### src/rtl/prio_encoder_queue_if.sv
// Output handshake bundle for prio_encoder_queue: valid/ready plus granted index.
// Latency: none, wires only.
// Backpressure: the consumer drives out_ready; the producer holds out_valid/out_idx until accepted.
interface prio_encoder_queue_if #(
  parameter int N = 8
);
  localparam int W = $clog2(N);

  logic         out_valid;
  logic         out_ready;
  logic [W-1:0] out_idx;

  // Producer side: the encoder presents an index and waits for ready.
  modport master (
    output out_valid,
    output out_idx,
    input  out_ready
  );

  // Consumer side: takes the index when it raises ready.
  modport slave (
    input  out_valid,
    input  out_idx,
    output out_ready
  );
endinterface

### src/rtl/prio_encoder_queue.sv
// Sticky event capture with one-index-per-transfer encoder; MODE 0 fixed priority (highest wins), MODE 1 round-robin.
// Latency: event sampled at edge k, index valid after edge k+1; one index per cycle with ready held high.
// Backpressure: out_valid/out_idx hold while !out_ready; new events keep merging into pending. Optional macro PRIO_ENC_OVF_CNT_EN adds ovf_cnt.
module prio_encoder_queue #(
  parameter int N    = 8,
  parameter int MODE = 0
) (
  input  logic                    clk,
  input  logic                    rst_n,
  input  logic [N-1:0]            evt_i,
  prio_encoder_queue_if.master    out,
  output logic [N-1:0]            pending_o,
  output logic                    ovf
`ifdef PRIO_ENC_OVF_CNT_EN
  ,
  output logic [7:0]              ovf_cnt
`endif
);

  localparam int W = $clog2(N);

  logic [N-1:0] pending_q, pending_d;
  logic         valid_q, valid_d;
  logic [W-1:0] idx_q, idx_d;
  logic [W-1:0] rr_ptr_q, rr_ptr_d;
  logic         ovf_q, ovf_d;
  logic [W-1:0] sel;
  logic [W-1:0] scan;
  logic [N-1:0] clear_mask;
  logic         load;

  // Pick one pending source; the last match written wins, so loop order encodes priority.
  always_comb begin
    sel  = '0;
    scan = '0;
    if (MODE == 0) begin
      for (int i = 0; i < N; i++) begin
        if (pending_q[i]) sel = W'(i);
      end
    end else begin
      // Walk from farthest to nearest so rr_ptr+1 ends up with the final say.
      for (int k = N; k >= 1; k--) begin
        scan = W'((int'(rr_ptr_q) + k) % N);
        if (pending_q[scan]) sel = scan;
      end
    end
  end

  // Output stage update, pending merge and overflow detection.
  always_comb begin
    load       = (|pending_q) && (!valid_q || out.out_ready);
    clear_mask = '0;
    valid_d    = valid_q;
    idx_d      = idx_q;
    rr_ptr_d   = rr_ptr_q;
    if (load) begin
      clear_mask[sel] = 1'b1;
      valid_d         = 1'b1;
      idx_d           = sel;
      if (MODE == 1) rr_ptr_d = sel;
    end else if (valid_q && out.out_ready) begin
      // Drained: drop valid but keep the last index visible.
      valid_d = 1'b0;
    end
    // An event on the bit being granted this cycle is a fresh event, not an overflow.
    ovf_d     = |(evt_i & pending_q & ~clear_mask);
    pending_d = (pending_q & ~clear_mask) | evt_i;
  end

  // State registers; reset drops any in-flight index.
  always_ff @(posedge clk or negedge rst_n) begin
    if (!rst_n) begin
      pending_q <= '0;
      valid_q   <= 1'b0;
      idx_q     <= '0;
      rr_ptr_q  <= W'(N - 1);
      ovf_q     <= 1'b0;
    end else begin
      pending_q <= pending_d;
      valid_q   <= valid_d;
      idx_q     <= idx_d;
      rr_ptr_q  <= rr_ptr_d;
      ovf_q     <= ovf_d;
    end
  end

`ifdef PRIO_ENC_OVF_CNT_EN
  logic [7:0] ovf_cnt_q;

  // Saturating overflow counter, moves in step with the ovf pulse.
  always_ff @(posedge clk or negedge rst_n) begin
    if (!rst_n) begin
      ovf_cnt_q <= 8'd0;
    end else if (ovf_d && (ovf_cnt_q != 8'hFF)) begin
      ovf_cnt_q <= ovf_cnt_q + 8'd1;
    end
  end

  assign ovf_cnt = ovf_cnt_q;
`endif

  assign out.out_valid = valid_q;
  assign out.out_idx   = idx_q;
  assign pending_o     = pending_q;
  assign ovf           = ovf_q;

endmodule
### src/flat_wrapper.sv
// flat-port wrapper written by rule: the top's interface ports become plain ports
module prio_encoder_queue_flat 
#(
  parameter int N    = 8,
  parameter int MODE = 0
)
  (clk, rst_n, evt_i, pending_o, ovf, out_out_valid, out_out_idx, out_out_ready);
  prio_encoder_queue_if #(.N(N)) out_i ();
  input  logic clk;
  input  logic rst_n;
  input  logic [N-1:0] evt_i;
  output logic [N-1:0] pending_o;
  output logic ovf;
  output wire logic [$bits(out_i.out_valid)-1:0] out_out_valid;
  output wire logic [$bits(out_i.out_idx)-1:0] out_out_idx;
  input wire logic [$bits(out_i.out_ready)-1:0] out_out_ready;
  assign out_out_valid = out_i.out_valid;
  assign out_out_idx = out_i.out_idx;
  assign out_i.out_ready = out_out_ready;
  prio_encoder_queue #(.N(N), .MODE(MODE)) u_core (.clk(clk), .rst_n(rst_n), .evt_i(evt_i), .out(out_i), .pending_o(pending_o), .ovf(ovf));
endmodule
### config.mk
export PLATFORM = asap7
export DESIGN_NAME = prio_encoder_queue_flat
export DESIGN_NICKNAME = d
export VERILOG_FILES = /design/src/rtl/prio_encoder_queue_if.sv /design/src/rtl/prio_encoder_queue.sv /design/src/flat_wrapper.sv
export SDC_FILE = /design/constraint.sdc
export NUM_CORES = 1
export LEC_CHECK = 0
export BUFFER_PORTS_ARGS = -buffer_cell BUFx2_ASAP7_75t_R
export CAP_MARGIN = 20
export CORE_MARGIN = 1
export CORE_UTILIZATION = 45
export CORNER = BC
export CTS_CLUSTER_SIZE = 14
export DETAILED_ROUTE_END_ITERATION = 6
export PLACE_DENSITY_LB_ADDON = 0.2
export SYNTH_ARGS = -nofsm -noshare
export SYNTH_HDL_FRONTEND = slang
export SYNTH_SLANG_ARGS = --single-unit
### constraint.sdc
# times in ps, capacitances in fF
create_clock -name clk -period 540 [get_ports clk]
set_clock_uncertainty 20 [all_clocks]
set_input_delay 108 -clock clk [delete_from_list [all_inputs] [get_ports clk]]
set_output_delay 108 -clock clk [all_outputs]
set_load 5 [all_outputs]
==> results of run 1 <==
==> power breakdown <==
group / internal, uW / total (uW) / switching (uW)
combinational: 5.32 / 12.7 / 7.36
clock: 9.86 / 22.2 / 12.3
sequential: 32.4 / 33.3 / 0.895
==> path summary, 6_finish.rpt <==
check / startpoint / to / slack (ps) / cells past startpoint
worst max-delay path: u_core.pending_o[7] / pending_o[7] / 285 / 2
worst min-delay path: u_core.out.out_idx[2] / u_core.out.out_idx[2] / 25 / 3
worst max register to register: u_core.pending_o[5] / u_core.ovf / 333 / 5
worst min register to register: u_core.out.out_idx[2] / u_core.out.out_idx[2] / 25 / 3
max in group asynchronous: rst_n / u_core.pending_o[0] / 431 / 1
min in group asynchronous: rst_n / u_core.pending_o[3] / 58 / 1
==> layer usage <==
metal  wire, um  track usage, %  vias to the layer above
M7            0               0                        -
M6            0               0                        0
M5           18            4.88                        0
M4           19            1.65                       18
M3           96            11.4                       59
M2           66            13.0                      429
M1            -               -                      313
==> synth_stat cells <==
cell / count / area (um2)
AND2x2_ASAP7_75t_R: 2 / 0.175
AND3x1_ASAP7_75t_R: 1 / 0.0875
AND4x1_ASAP7_75t_R: 1 / 0.102
AND4x2_ASAP7_75t_R: 1 / 0.117
AO21x1_ASAP7_75t_R: 6 / 0.525
AO221x1_ASAP7_75t_R: 1 / 0.146
AO32x1_ASAP7_75t_R: 2 / 0.233
AOI21x1_ASAP7_75t_R: 1 / 0.117
DFFASRHQNx1_ASAP7_75t_R: 13 / 4.93
INVx1_ASAP7_75t_R: 14 / 0.612
NAND2x1_ASAP7_75t_R: 3 / 0.262
NAND2x2_ASAP7_75t_R: 1 / 0.146
NOR2x1_ASAP7_75t_R: 2 / 0.175
OA211x2_ASAP7_75t_R: 3 / 0.350
OA21x2_ASAP7_75t_R: 6 / 0.612
OAI21x1_ASAP7_75t_R: 4 / 0.467
OR2x2_ASAP7_75t_R: 6 / 0.525
OR3x1_ASAP7_75t_R: 2 / 0.175
OR4x1_ASAP7_75t_R: 3 / 0.306
TIEHIx1_ASAP7_75t_R: 1 / 0.0437
==> logic make-up after synthesis <==
| kind of cell | count (synthesis) | synth area share, % |
|---|---|---|
| compound gates | 23 | 24.2 |
| other cells | 1 | 0.433 |
| simple gates | 22 | 20.5 |
| flops | 13 | 48.8 |
| buf+inv | 14 | 6.06 |
==> per-stage QoR <==
step	instance area, um2	utilization (%)	hold WS, ps	total power (uW)	instances
6_report	13.6	63.0	24.9	68.1	146
2_1_floorplan	10.6	-	26.9	42.4	85
3_3_place_gp	13.3	61.7	24.5	46.7	142
5_1_grt	13.6	63.0	27.8	70.2	146
3_5_place_dp	13.3	61.7	25.6	46.8	142
4_1_cts	13.6	63.0	25.8	68.4	146
==> sequential cells by signal, indices dropped and copies added (netlist names) <==
register	count
u_core.out.out_valid	1
u_core.out.out_idx	3
u_core.ovf	1
u_core.pending_o	8
==> placed cells by master (no fill, tap or decap), drive strengths merged, types with 3 or more instances in the layout <==
| cell | n |
|---|---|
| OR2 | 6 |
| OR4 | 3 |
| TIEHI | 13 |
| OA211 | 3 |
| DFFASRHQN | 13 |
| INV | 14 |
| BUF | 27 |
| OAI21 | 4 |
| OA21 | 6 |
| AO21 | 6 |
| NAND2 | 4 |
==> final cells by class <==
type                       count  area, um2
fill                         140       7.98
multi-input combinational     45       4.52
tie                           13      0.569
inverter                      14      0.612
clock buffer                   4      0.292
timing repair buffer          23       1.68
sequential                    13       4.93
tap                           34      0.991
==> worst register-to-register path: stages, from the launching register on <==
cell                     delay (ps)
DFFASRHQNx1_ASAP7_75t_R          59
AND4x2_ASAP7_75t_R               39
NAND2x2_ASAP7_75t_R              10
OR3x1_ASAP7_75t_R                28
OA211x2_ASAP7_75t_R              26
OR4x1_ASAP7_75t_R                25
==> impl_metrics.json, run 1 <==
{
  "status": "finished, final reports clean",
  "layout_overhead_on_the_synthesized_area_pct": 34.5,
  "rows": 17,
  "report.final.hold_viol_count": 0,
  "clk_transition_reported_paths_ps": 19,
  "drive_gt1_share_pct": 41.1,
  "dpl_worst_slack_ps": 290,
  "max_freq_mhz": 3930,
  "yosysSeqAreaShare_pct": 48.8,
  "pin_count": 24,
  "maxCapViolCount": 0,
  "grt_setup_unrepaired": "no",
  "final_nets": 124,
  "cts-hold-fix-buffers": 0,
  "critical_path.n_buffers_inverters": 2,
  "cts_made_buffers": 3,
  "hpwlAfterDp_um": 166,
  "ys_seq_elements": 13,
  "clock_sink_count": 13,
  "vdd.ir_drop.worst_v": 0.00159,
  "postSynthAreaPerCell_um2": 0.138,
  "ctsLongestPathBuffers": 2,
  "timing.final.ws_setup_ps": 285,
  "final-max-slew-violation-count": 0,
  "starting_utilization_of_the_core_area_pct": 46.9,
  "mapped_cells": 73,
  "dieArea_um2": 45.4,
  "worstPathCellList": "INVx1 -> BUFx2",
  "post_synth_instance_area_um2": 10.1,
  "worst_ep_arrival_time_ps": 127,
  "pwr_density_cell_nw_per_um2": 5010,
  "viasPerCell": 5.61,
  "yosys_cell_types": 20,
  "fin_setup_tns_ps": 0,
  "grt_pass1_wl_um": 344,
  "cts_setup_buffers": 0,
  "grt_remaining_overflow": 0,
  "drtAntennaViolNets": 0,
  "critical_path.endpoint_type": "output pin",
  "worst_slew_pin_slew_ps": 44.1,
  "die_h_um": 6.74,
  "cts-resized-gates": 0,
  "cts_tree": "built",
  "drt_iter0_drc": 10,
  "finalSetupViolCount": 0,
  "grt_usage_pct": 6.23,
  "largest_net_degree_at_the_start_of_global_routing": 14,
  "cpLargestDelayFamily": "flip-flops",
  "synth_warnings": 1,
  "leakage_uw": 0.00747,
  "worst-path-max-fanout": 5,
  "grt_pass1_vias": 834,
  "vias": 819,
  "hold_path_class": "reg -> reg",
  "num_antenna_cells": 0,
  "routed_wl_um": 200,
  "core_area_um2": 21.6,
  "drc_errors": 0,
  "layout_min_cycle_time_ps": 255,
  "cpMaxStageDelayCell": "DFFASRHQNx1_ASAP7_75t_R",
  "routed_wire_length_per_instance_um": 1.37,
  "drt_pass1_iterations": 3,
  "critPathKind": "reg -> out",
  "nature_of_the_critical_path_startpoint": "flip-flop",
  "critical_path_rt_ps": 412,
  "rel_slew_slack_pct": 86.2,
  "place.gp.congestion": 0.515,
  "min_period_over_period_pct": 47.1,
  "insertion_delay_to_the_later_sink_of_the_worst_skew_pair_ps": 31,
  "cpPeakStageDelay_ps": 50,
  "clockRootBuffer": "BUFx2_ASAP7_75t_R",
  "h_tree_lvl_count": 1,
  "numPortBuffers": 23,
  "die_w_um": 6.74
}
(Power assumes the default switching activity.)
==> inputs of run 2 (changes only) <==
- ABC_AREA: not set -> 1
- clock period: 540 -> 230 ps (I/O delays scaled with it)
==> run 2 against run 1 <==
  * Count of clock-buffer cells in the layout unchanged
  * Register-to-register slack lost 320 ps
  * Hold slack lost 19 ps
  * First-iteration DRC count rose to 4.2 times the previous value
  * Sequential share of layout area fell by 4.0 points
  * Synthesized cell count grew 19%
  * Setup slack lost 270 ps
  * Via count shrank 0.12%
  * Final cell count rose by 14%
  * Die area is 8.2% higher
  * Power grew to 2.6 times the previous value
  * Critical path depth increased by 1
  * Critical path type unchanged
  * Critical endpoint is now pending_o[5]
==> impl_metrics.json, run 2 <==
{
  "status": "finished, final reports clean",
  "instances_no_fill": 167,
  "ctsLongestPathBuffers": 2,
  "final_nets": 143,
  "critical_path.endpoint_type": "output pin",
  "layout_min_cycle_time_ps": 215,
  "r2r_start": "u_core.pending_o[4]",
  "final-max-slew-violation-count": 0,
  "whs_path_depth": 2,
  "core_area_um2": 24.1,
  "finalSetupViolCount": 0,
  "place.gp.congestion": 0.468,
  "hold_path_startpoint": "evt_i[7]",
  "grt_usage_pct": 5.60,
  "worst-path-max-fanout": 5,
  "hpwlAfterDp_um": 172,
  "most_common_library_cell_in_the_layout_ignoring_fill_and_taps": "BUFx2_ASAP7_75t_R",
  "largest_net_degree_at_the_start_of_global_routing": 14,
  "rows": 18,
  "synth_area_leaders": "DFFASRHQNx1_ASAP7_75t_R (44%), NOR2x1_ASAP7_75t_R (9.3%), OAI21x1_ASAP7_75t_R (8.3%)",
  "rel_slew_slack_pct": 80.4,
  "cts_made_buffers": 3,
  "vias": 818,
  "num_antenna_cells": 0,
  "maxCapViolCount": 0,
  "layout.cells.most_common_list": "BUFx2_ASAP7_75t_R (28), INVx1_ASAP7_75t_R (20), DFFASRHQNx1_ASAP7_75t_R (13), TIEHIx1_ASAP7_75t_R (13), NOR2x1_ASAP7_75t_R (12)",
  "post-synth-top-area-cell": "DFFASRHQNx1_ASAP7_75t_R",
  "holdPathEnd": "u_core.pending_o[7]",
  "dp_cells": 162,
  "numPortBuffers": 23,
  "critical_path_rt_ps": 164,
  "worstPathCellList": "BUFx3 -> INVx1 -> BUFx2",
  "final_design_area_excluding_fillers_um2": 15.3,
  "dieArea_um2": 49.1,
  "clock_sink_count": 13,
  "hold_path_class": "in -> reg",
  "nature_of_the_critical_path_startpoint": "flip-flop",
  "yosys_cell_types": 16,
  "cts_setup_buffers": 0,
  "worst-r2r-cell-count": 8,
  "synth_warnings": 1,
  "clockRootBuffer": "BUFx2_ASAP7_75t_R",
  "worst_ep_arrival_time_ps": 149,
  "starting_utilization_of_the_core_area_pct": 46.8,
  "register_to_register_path_setup_slack_ps": 15,
  "insertion_delay_to_the_later_sink_of_the_worst_skew_pair_ps": 31,
  "cpLargestDelayFamily": "buffers and inverters",
  "cpMaxStageDelayCell": "DFFASRHQNx1_ASAP7_75t_R",
  "max_freq_mhz": 4640,
  "synth_top_area_share_pct": 43.6,
  "synthArstFlopShare_pct": 100,
  "yosysSeqAreaShare_pct": 43.6,
  "drive_gt1_share_pct": 31.3,
  "synth.cells.most_frequent": "INVx1_ASAP7_75t_R (20), DFFASRHQNx1_ASAP7_75t_R (13), NOR2x1_ASAP7_75t_R (12)",
  "routed_wl_um": 197,
  "final_util_pct": 63.2,
  "pwr_density_cell_nw_per_um2": 11700,
  "die_h_um": 7.01,
  "postSynthAreaPerCell_um2": 0.130,
  "clk_transition_reported_paths_ps": 18,
  "pin_count": 24,
  "yosysMostFrequentCell": "INVx1_ASAP7_75t_R",
  "drc_errors": 0,
  "grt_remaining_overflow": 0,
  "synth_ff_type": "DFFASRHQNx1_ASAP7_75t_R",
  "post_synth_instance_area_um2": 11.3,
  "grt_pass1_wl_um": 343,
  "critPathKind": "reg -> out",
  "leakage_uw": 0.00802,
  "largest_register_ffs": 8,
  "min_period_over_period_pct": 93.6,
  "drtAntennaViolNets": 0,
  "routed_wire_length_per_instance_um": 1.18,
  "viasPerCell": 4.90,
  "drt_iter0_drc": 42,
  "worst_slew_pin_slew_ps": 62.9,
  "critical_path.n_buffers_inverters": 3,
  "grt_pass1_vias": 826,
  "cts_tree": "built",
  "grt_setup_unrepaired": "no",
  "cpPeakStageDelay_ps": 51,
  "mapped_cells": 87,
  "vdd.ir_drop.worst_v": 0.00469,
  "fin_setup_tns_ps": 0,
  "die_w_um": 7.01,
  "ys_seq_elements": 13,
  "postPlaceCellArea_um2": 14.9,
  "layout_overhead_on_the_synthesized_area_pct": 35.1,
  "h_tree_lvl_count": 1,
  "drt_pass1_iterations": 3,
  "report.final.hold_viol_count": 0,
  "reg_to_reg_end": "u_core.ovf"
}
-- run 2: cell types whose count changed in the layout (fill, tap and decap cells not counted), moves of 4 or more --
cell / change
OA21x2_ASAP7_75t_R: -6
NAND2x1_ASAP7_75t_R: +7
AOI21x1_ASAP7_75t_R: +5
INVx1_ASAP7_75t_R: +6
OR2x2_ASAP7_75t_R: -4
BUFx3_ASAP7_75t_R: +4
NOR2x1_ASAP7_75t_R: +10
OAI21x1_ASAP7_75t_R: +4
-- run 2: power breakdown --
part	internal [uW]	total, uW	switching [uW]	leakage, uW
sequential	78.1	81.2	3.11	0.00166
clock	23.1	51.9	28.7	0.000174
combinational	17.4	46.2	28.8	0.00618
total	119	179	60.6	0.00802
-- run 2: cells by family (layout without fill, tap and decap cells) --
| logic type | count (synthesis) | in the layout | synth area share (%) |
|---|---|---|---|
| simple gates | 33 | 33 | 28.9 |
| flops | 13 | 13 | 43.6 |
| other cells | 1 | 13 | 0.387 |
| compound gates | 19 | 19 | 18.8 |
| buf+inv | 21 | 53 | 8.26 |
-- run 2: how the worst max path moves through the flow --
| stage | from | endpoint | slack (ps) | cells after the start |
|---|---|---|---|---|
| finish | u_core.pending_o[5] | pending_o[5] | 15 | 3 |
| global route | u_core.pending_o[4] | u_core.ovf | 5 | 8 |
| CTS | u_core.pending_o[4] | u_core.ovf | 14 | 8 |
| detailed placement | u_core.pending_o[4] | u_core.ovf | 17 | 8 |
| global placement | u_core.pending_o[2] | u_core.ovf | 20 | 8 |
| floorplan | u_core.pending_o[7] | u_core.ovf | 21 | 8 |
-- run 2: worst register-to-register path: stages, from the launching register on --
cell and delay, ps:
DFFASRHQNx1_ASAP7_75t_R 57, NAND2x2_ASAP7_75t_R 11, NOR2x2_ASAP7_75t_R 13, AOI21x1_ASAP7_75t_R 28, NAND2x1_ASAP7_75t_R 24, OAI21x1_ASAP7_75t_R 13
NOR2x1_ASAP7_75t_R 11, NOR2x1_ASAP7_75t_R 11, NAND3x1_ASAP7_75t_R 13
-- run 2: per-layer routing --
metal | part of all wire (%) | wire (um) | GRT usage (%) | vias up
M3 | 50 | 98 | 11.6 | 35
M6 | 0 | 0 | 0 | 0
M4 | 5.1 | 10 | 1.35 | 16
M7 | 0 | 0 | 0 | -
M1 | - | - | - | 337
M5 | 6.6 | 13 | 3.70 | 0
M2 | 38 | 75 | 10.9 | 430
-- run 2: through the flow --
step	hold WS, ps	worst slack [ps]	power [uW]
global route	4.05	4.51	185
global placement	26.9	19.6	129
finish	5.45	14.6	179
detailed placement	27.5	16.7	129
CTS	5.45	14.2	180
floorplan	9.10	20.8	114
-- run 2: final cells by class --
type                    instances  area (um2)
tie cells                      13       0.569
fillers                       137        8.88
well taps                      36        1.05
clock buffers                   4       0.292
inverters                      21       0.933
flip-flops and latches         13        4.93
repair buffers                 28        2.10
multi-input cells              52        5.39
-- run 2: repair_timing --
action	4_1_cts	5_1_grt
hold endpoints to repair	13	0
hold buffers	1	0
endpoints found under the setup margin	0	0
gates resized for setup	0	0
==> inputs of run 3 (changes only) <==
- ABC_AREA: 1 -> not set
- TNS_END_PERCENT: not set -> 5
==> run 3 against run 2 <==
  * Cell area down 8.3%
  * Critical endpoint is now u_core.ovf
  * Final cell count down 11%
  * Count of clock-buffer cells in the layout is the same
  * First-iteration DRC count fell by 86%
  * Sequential share of layout area rose by 2.9 points
  * Hold slack got worse by 1.0 ps
  * Highest routed layer unchanged
  * Routed wire length rose by 0.51%
==> impl_metrics.json, run 3 (synthesized netlist as in run 1, its figures left out) <==
{
  "status": "finished, final reports clean",
  "die_w_um": 6.74,
  "hold_path_startpoint": "evt_i[7]",
  "die_h_um": 6.74,
  "critical_path_rt_ps": 238,
  "max_freq_mhz": 5030,
  "routed_wl_um": 198,
  "grt_pass1_vias": 791,
  "final-max-slew-violation-count": 0,
  "clock_power_share_pct": 41.6,
  "min_period_over_period_pct": 86.4,
  "viasPerCell": 5.48,
  "worst-r2r-cell-count": 5,
  "ctsLongestPathBuffers": 2,
  "critical_path.endpoint_type": "flip-flop",
  "largest_net_degree_at_the_start_of_global_routing": 14,
  "wl_m4_um": 19,
  "drt_iter0_drc": 6,
  "clk_transition_reported_paths_ps": 19,
  "pin_count": 24,
  "combinationalPowerShare_pct": 16.5,
  "maxCapViolCount": 0,
  "switching_share_pct": 26.8,
  "m3RoutedLength_um": 93,
  "starting_utilization_of_the_core_area_pct": 46.9,
  "place.gp.congestion": 0.485,
  "core_area_um2": 21.6,
  "postPlaceCellArea_um2": 13.5,
  "cts-resized-gates": 0,
  "layout_min_cycle_time_ps": 199,
  "report.final.hold_viol_count": 0,
  "finalSetupViolCount": 0,
  "grt_usage_pct": 6.02,
  "pwr_density_cell_nw_per_um2": 13200,
  "nature_of_the_critical_path_startpoint": "flip-flop",
  "h_tree_lvl_count": 1,
  "drc_errors": 0,
  "rel_slew_slack_pct": 87.4,
  "insertion_delay_to_the_later_sink_of_the_worst_skew_pair_ps": 32,
  "filler_cell_count": 131,
  "clockRootBuffer": "BUFx2_ASAP7_75t_R",
  "num_antenna_cells": 0,
  "largest_register_ffs": 8,
  "area.sequential_um2": 4.93,
  "timing.final.ws_setup_ps": 31.3,
  "numPortBuffers": 23,
  "final_design_area_excluding_fillers_um2": 14.0,
  "reg_to_reg_end": "u_core.ovf",
  "grt_setup_unrepaired": "no",
  "multi_input_area_um2": 4.52,
  "grt_remaining_overflow": 0,
  "rows": 17,
  "p_int_uw": 136,
  "layout_overhead_on_the_synthesized_area_pct": 38.5,
  "m2_layer_wirelength_in_the_final_routing_um": 66,
  "drtAntennaViolNets": 0,
  "routed_wire_length_per_instance_um": 1.33,
  "vias": 816,
  "crit_start": "u_core.pending_o[6]",
  "critPathCapture": "u_core.ovf",
  "clock_sink_count": 13,
  "worst_slew_pin_slew_ps": 40.3,
  "hold_path_class": "in -> reg",
  "drt_pass1_iterations": 2,
  "dpl_worst_slack_ps": 35.3,
  "dieArea_um2": 45.4,
  "most_common_library_cell_in_the_layout_ignoring_fill_and_taps": "BUFx2_ASAP7_75t_R",
  "register_to_register_path_setup_slack_ps": 31,
  "drive_gt1_share_pct": 42.6,
  "layout.cells.most_common_list": "BUFx2_ASAP7_75t_R (27), INVx1_ASAP7_75t_R (14), DFFASRHQNx1_ASAP7_75t_R (13), TIEHIx1_ASAP7_75t_R (13)",
  "cts_made_buffers": 3,
  "fin_setup_tns_ps": 0,
  "switchingPower_uw": 49.6,
  "worst_ep_arrival_time_ps": 206,
  "leakage_uw": 0.00791,
  "r2r_start": "u_core.pending_o[6]",
  "worst-path-max-fanout": 4,
  "final_nets": 127,
  "vdd.ir_drop.worst_v": 0.00473,
  "grt_pass1_wl_um": 320,
  "critPathKind": "reg -> reg",
  "cts_tree": "built",
  "hpwlAfterDp_um": 166,
  "power.share.sequential_pct": 42.0
}
-- run 3: cell types whose count changed in the layout (fill, tap and decap cells not counted), moves of 5 or more --
cell and delta:
AOI21x1_ASAP7_75t_R -5, INVx1_ASAP7_75t_R -6, OA21x2_ASAP7_75t_R +6, NOR2x1_ASAP7_75t_R -10
NAND2x1_ASAP7_75t_R -7
-- run 3: per-stage QoR --
step / cells / util, % / hold WS [ps] / total power (uW)
after floorplan: 85 / - / 9.10 / 99.5
after global placement: 144 / 62.5 / 25.4 / 110
after detailed placement: 144 / 62.5 / 25.9 / 110
after CTS: 149 / 64.9 / 3.94 / 186
after global routing: 149 / 64.9 / 3.03 / 190
final: 149 / 64.9 / 4.42 / 185
-- run 3: how the worst min path moves through the flow --
stage,end,depth (start not counted)
final,u_core.pending_o[7],2
after detailed placement,u_core.out.out_idx[2],3
after floorplan,u_core.out.out_idx[0],0
after CTS,u_core.pending_o[7],2
after global placement,u_core.out.out_idx[2],3
after global routing,u_core.pending_o[7],2
-- run 3: area by class of cell --
cell class                      count  area share, %
Clock buffer                        4           3.23
Inverter                           14           4.38
Multi-Input combinational cell     45           32.3
Sequential cell                    13           35.2
Tap cell                           34           7.08
Tie cell                           13           4.06
Timing Repair Buffer               26           13.8
-- run 3: power groups by stage --
| stage | logic [uW] | registers (uW) | clock network [uW] |
|---|---|---|---|
| CTS | 30.7 | 77.8 | 77.5 |
| floorplan | 19.5 | 80.0 | 0 |
| global route | 32.1 | 77.8 | 79.9 |
| global placement | 30.0 | 79.9 | 0 |
| finish | 30.5 | 77.7 | 77.0 |
| detailed placement | 30.3 | 79.9 | 0 |
-- run 3: what timing repair did --
action,in CTS,in global routing
hold buffers,1,0
setup buffers,0,0
endpoints found under the hold margin,13,0
-- run 3: per-layer routing --
layer | global-route usage [%] | part of all wire, %
M2 | 12.1 | 33
M5 | 5.07 | 9.6
M4 | 1.85 | 9.6
M3 | 11.0 | 47
M6 | 0 | 0
M7 | 0 | 0
-- run 3: worst max-delay path, cell delays in order (launching register included) --
cell and delay, ps:
DFFASRHQNx1_ASAP7_75t_R 51, AND4x2_ASAP7_75t_R 36, NAND2x2_ASAP7_75t_R 9, OR3x1_ASAP7_75t_R 27
OA211x2_ASAP7_75t_R 25, OR4x1_ASAP7_75t_R 25
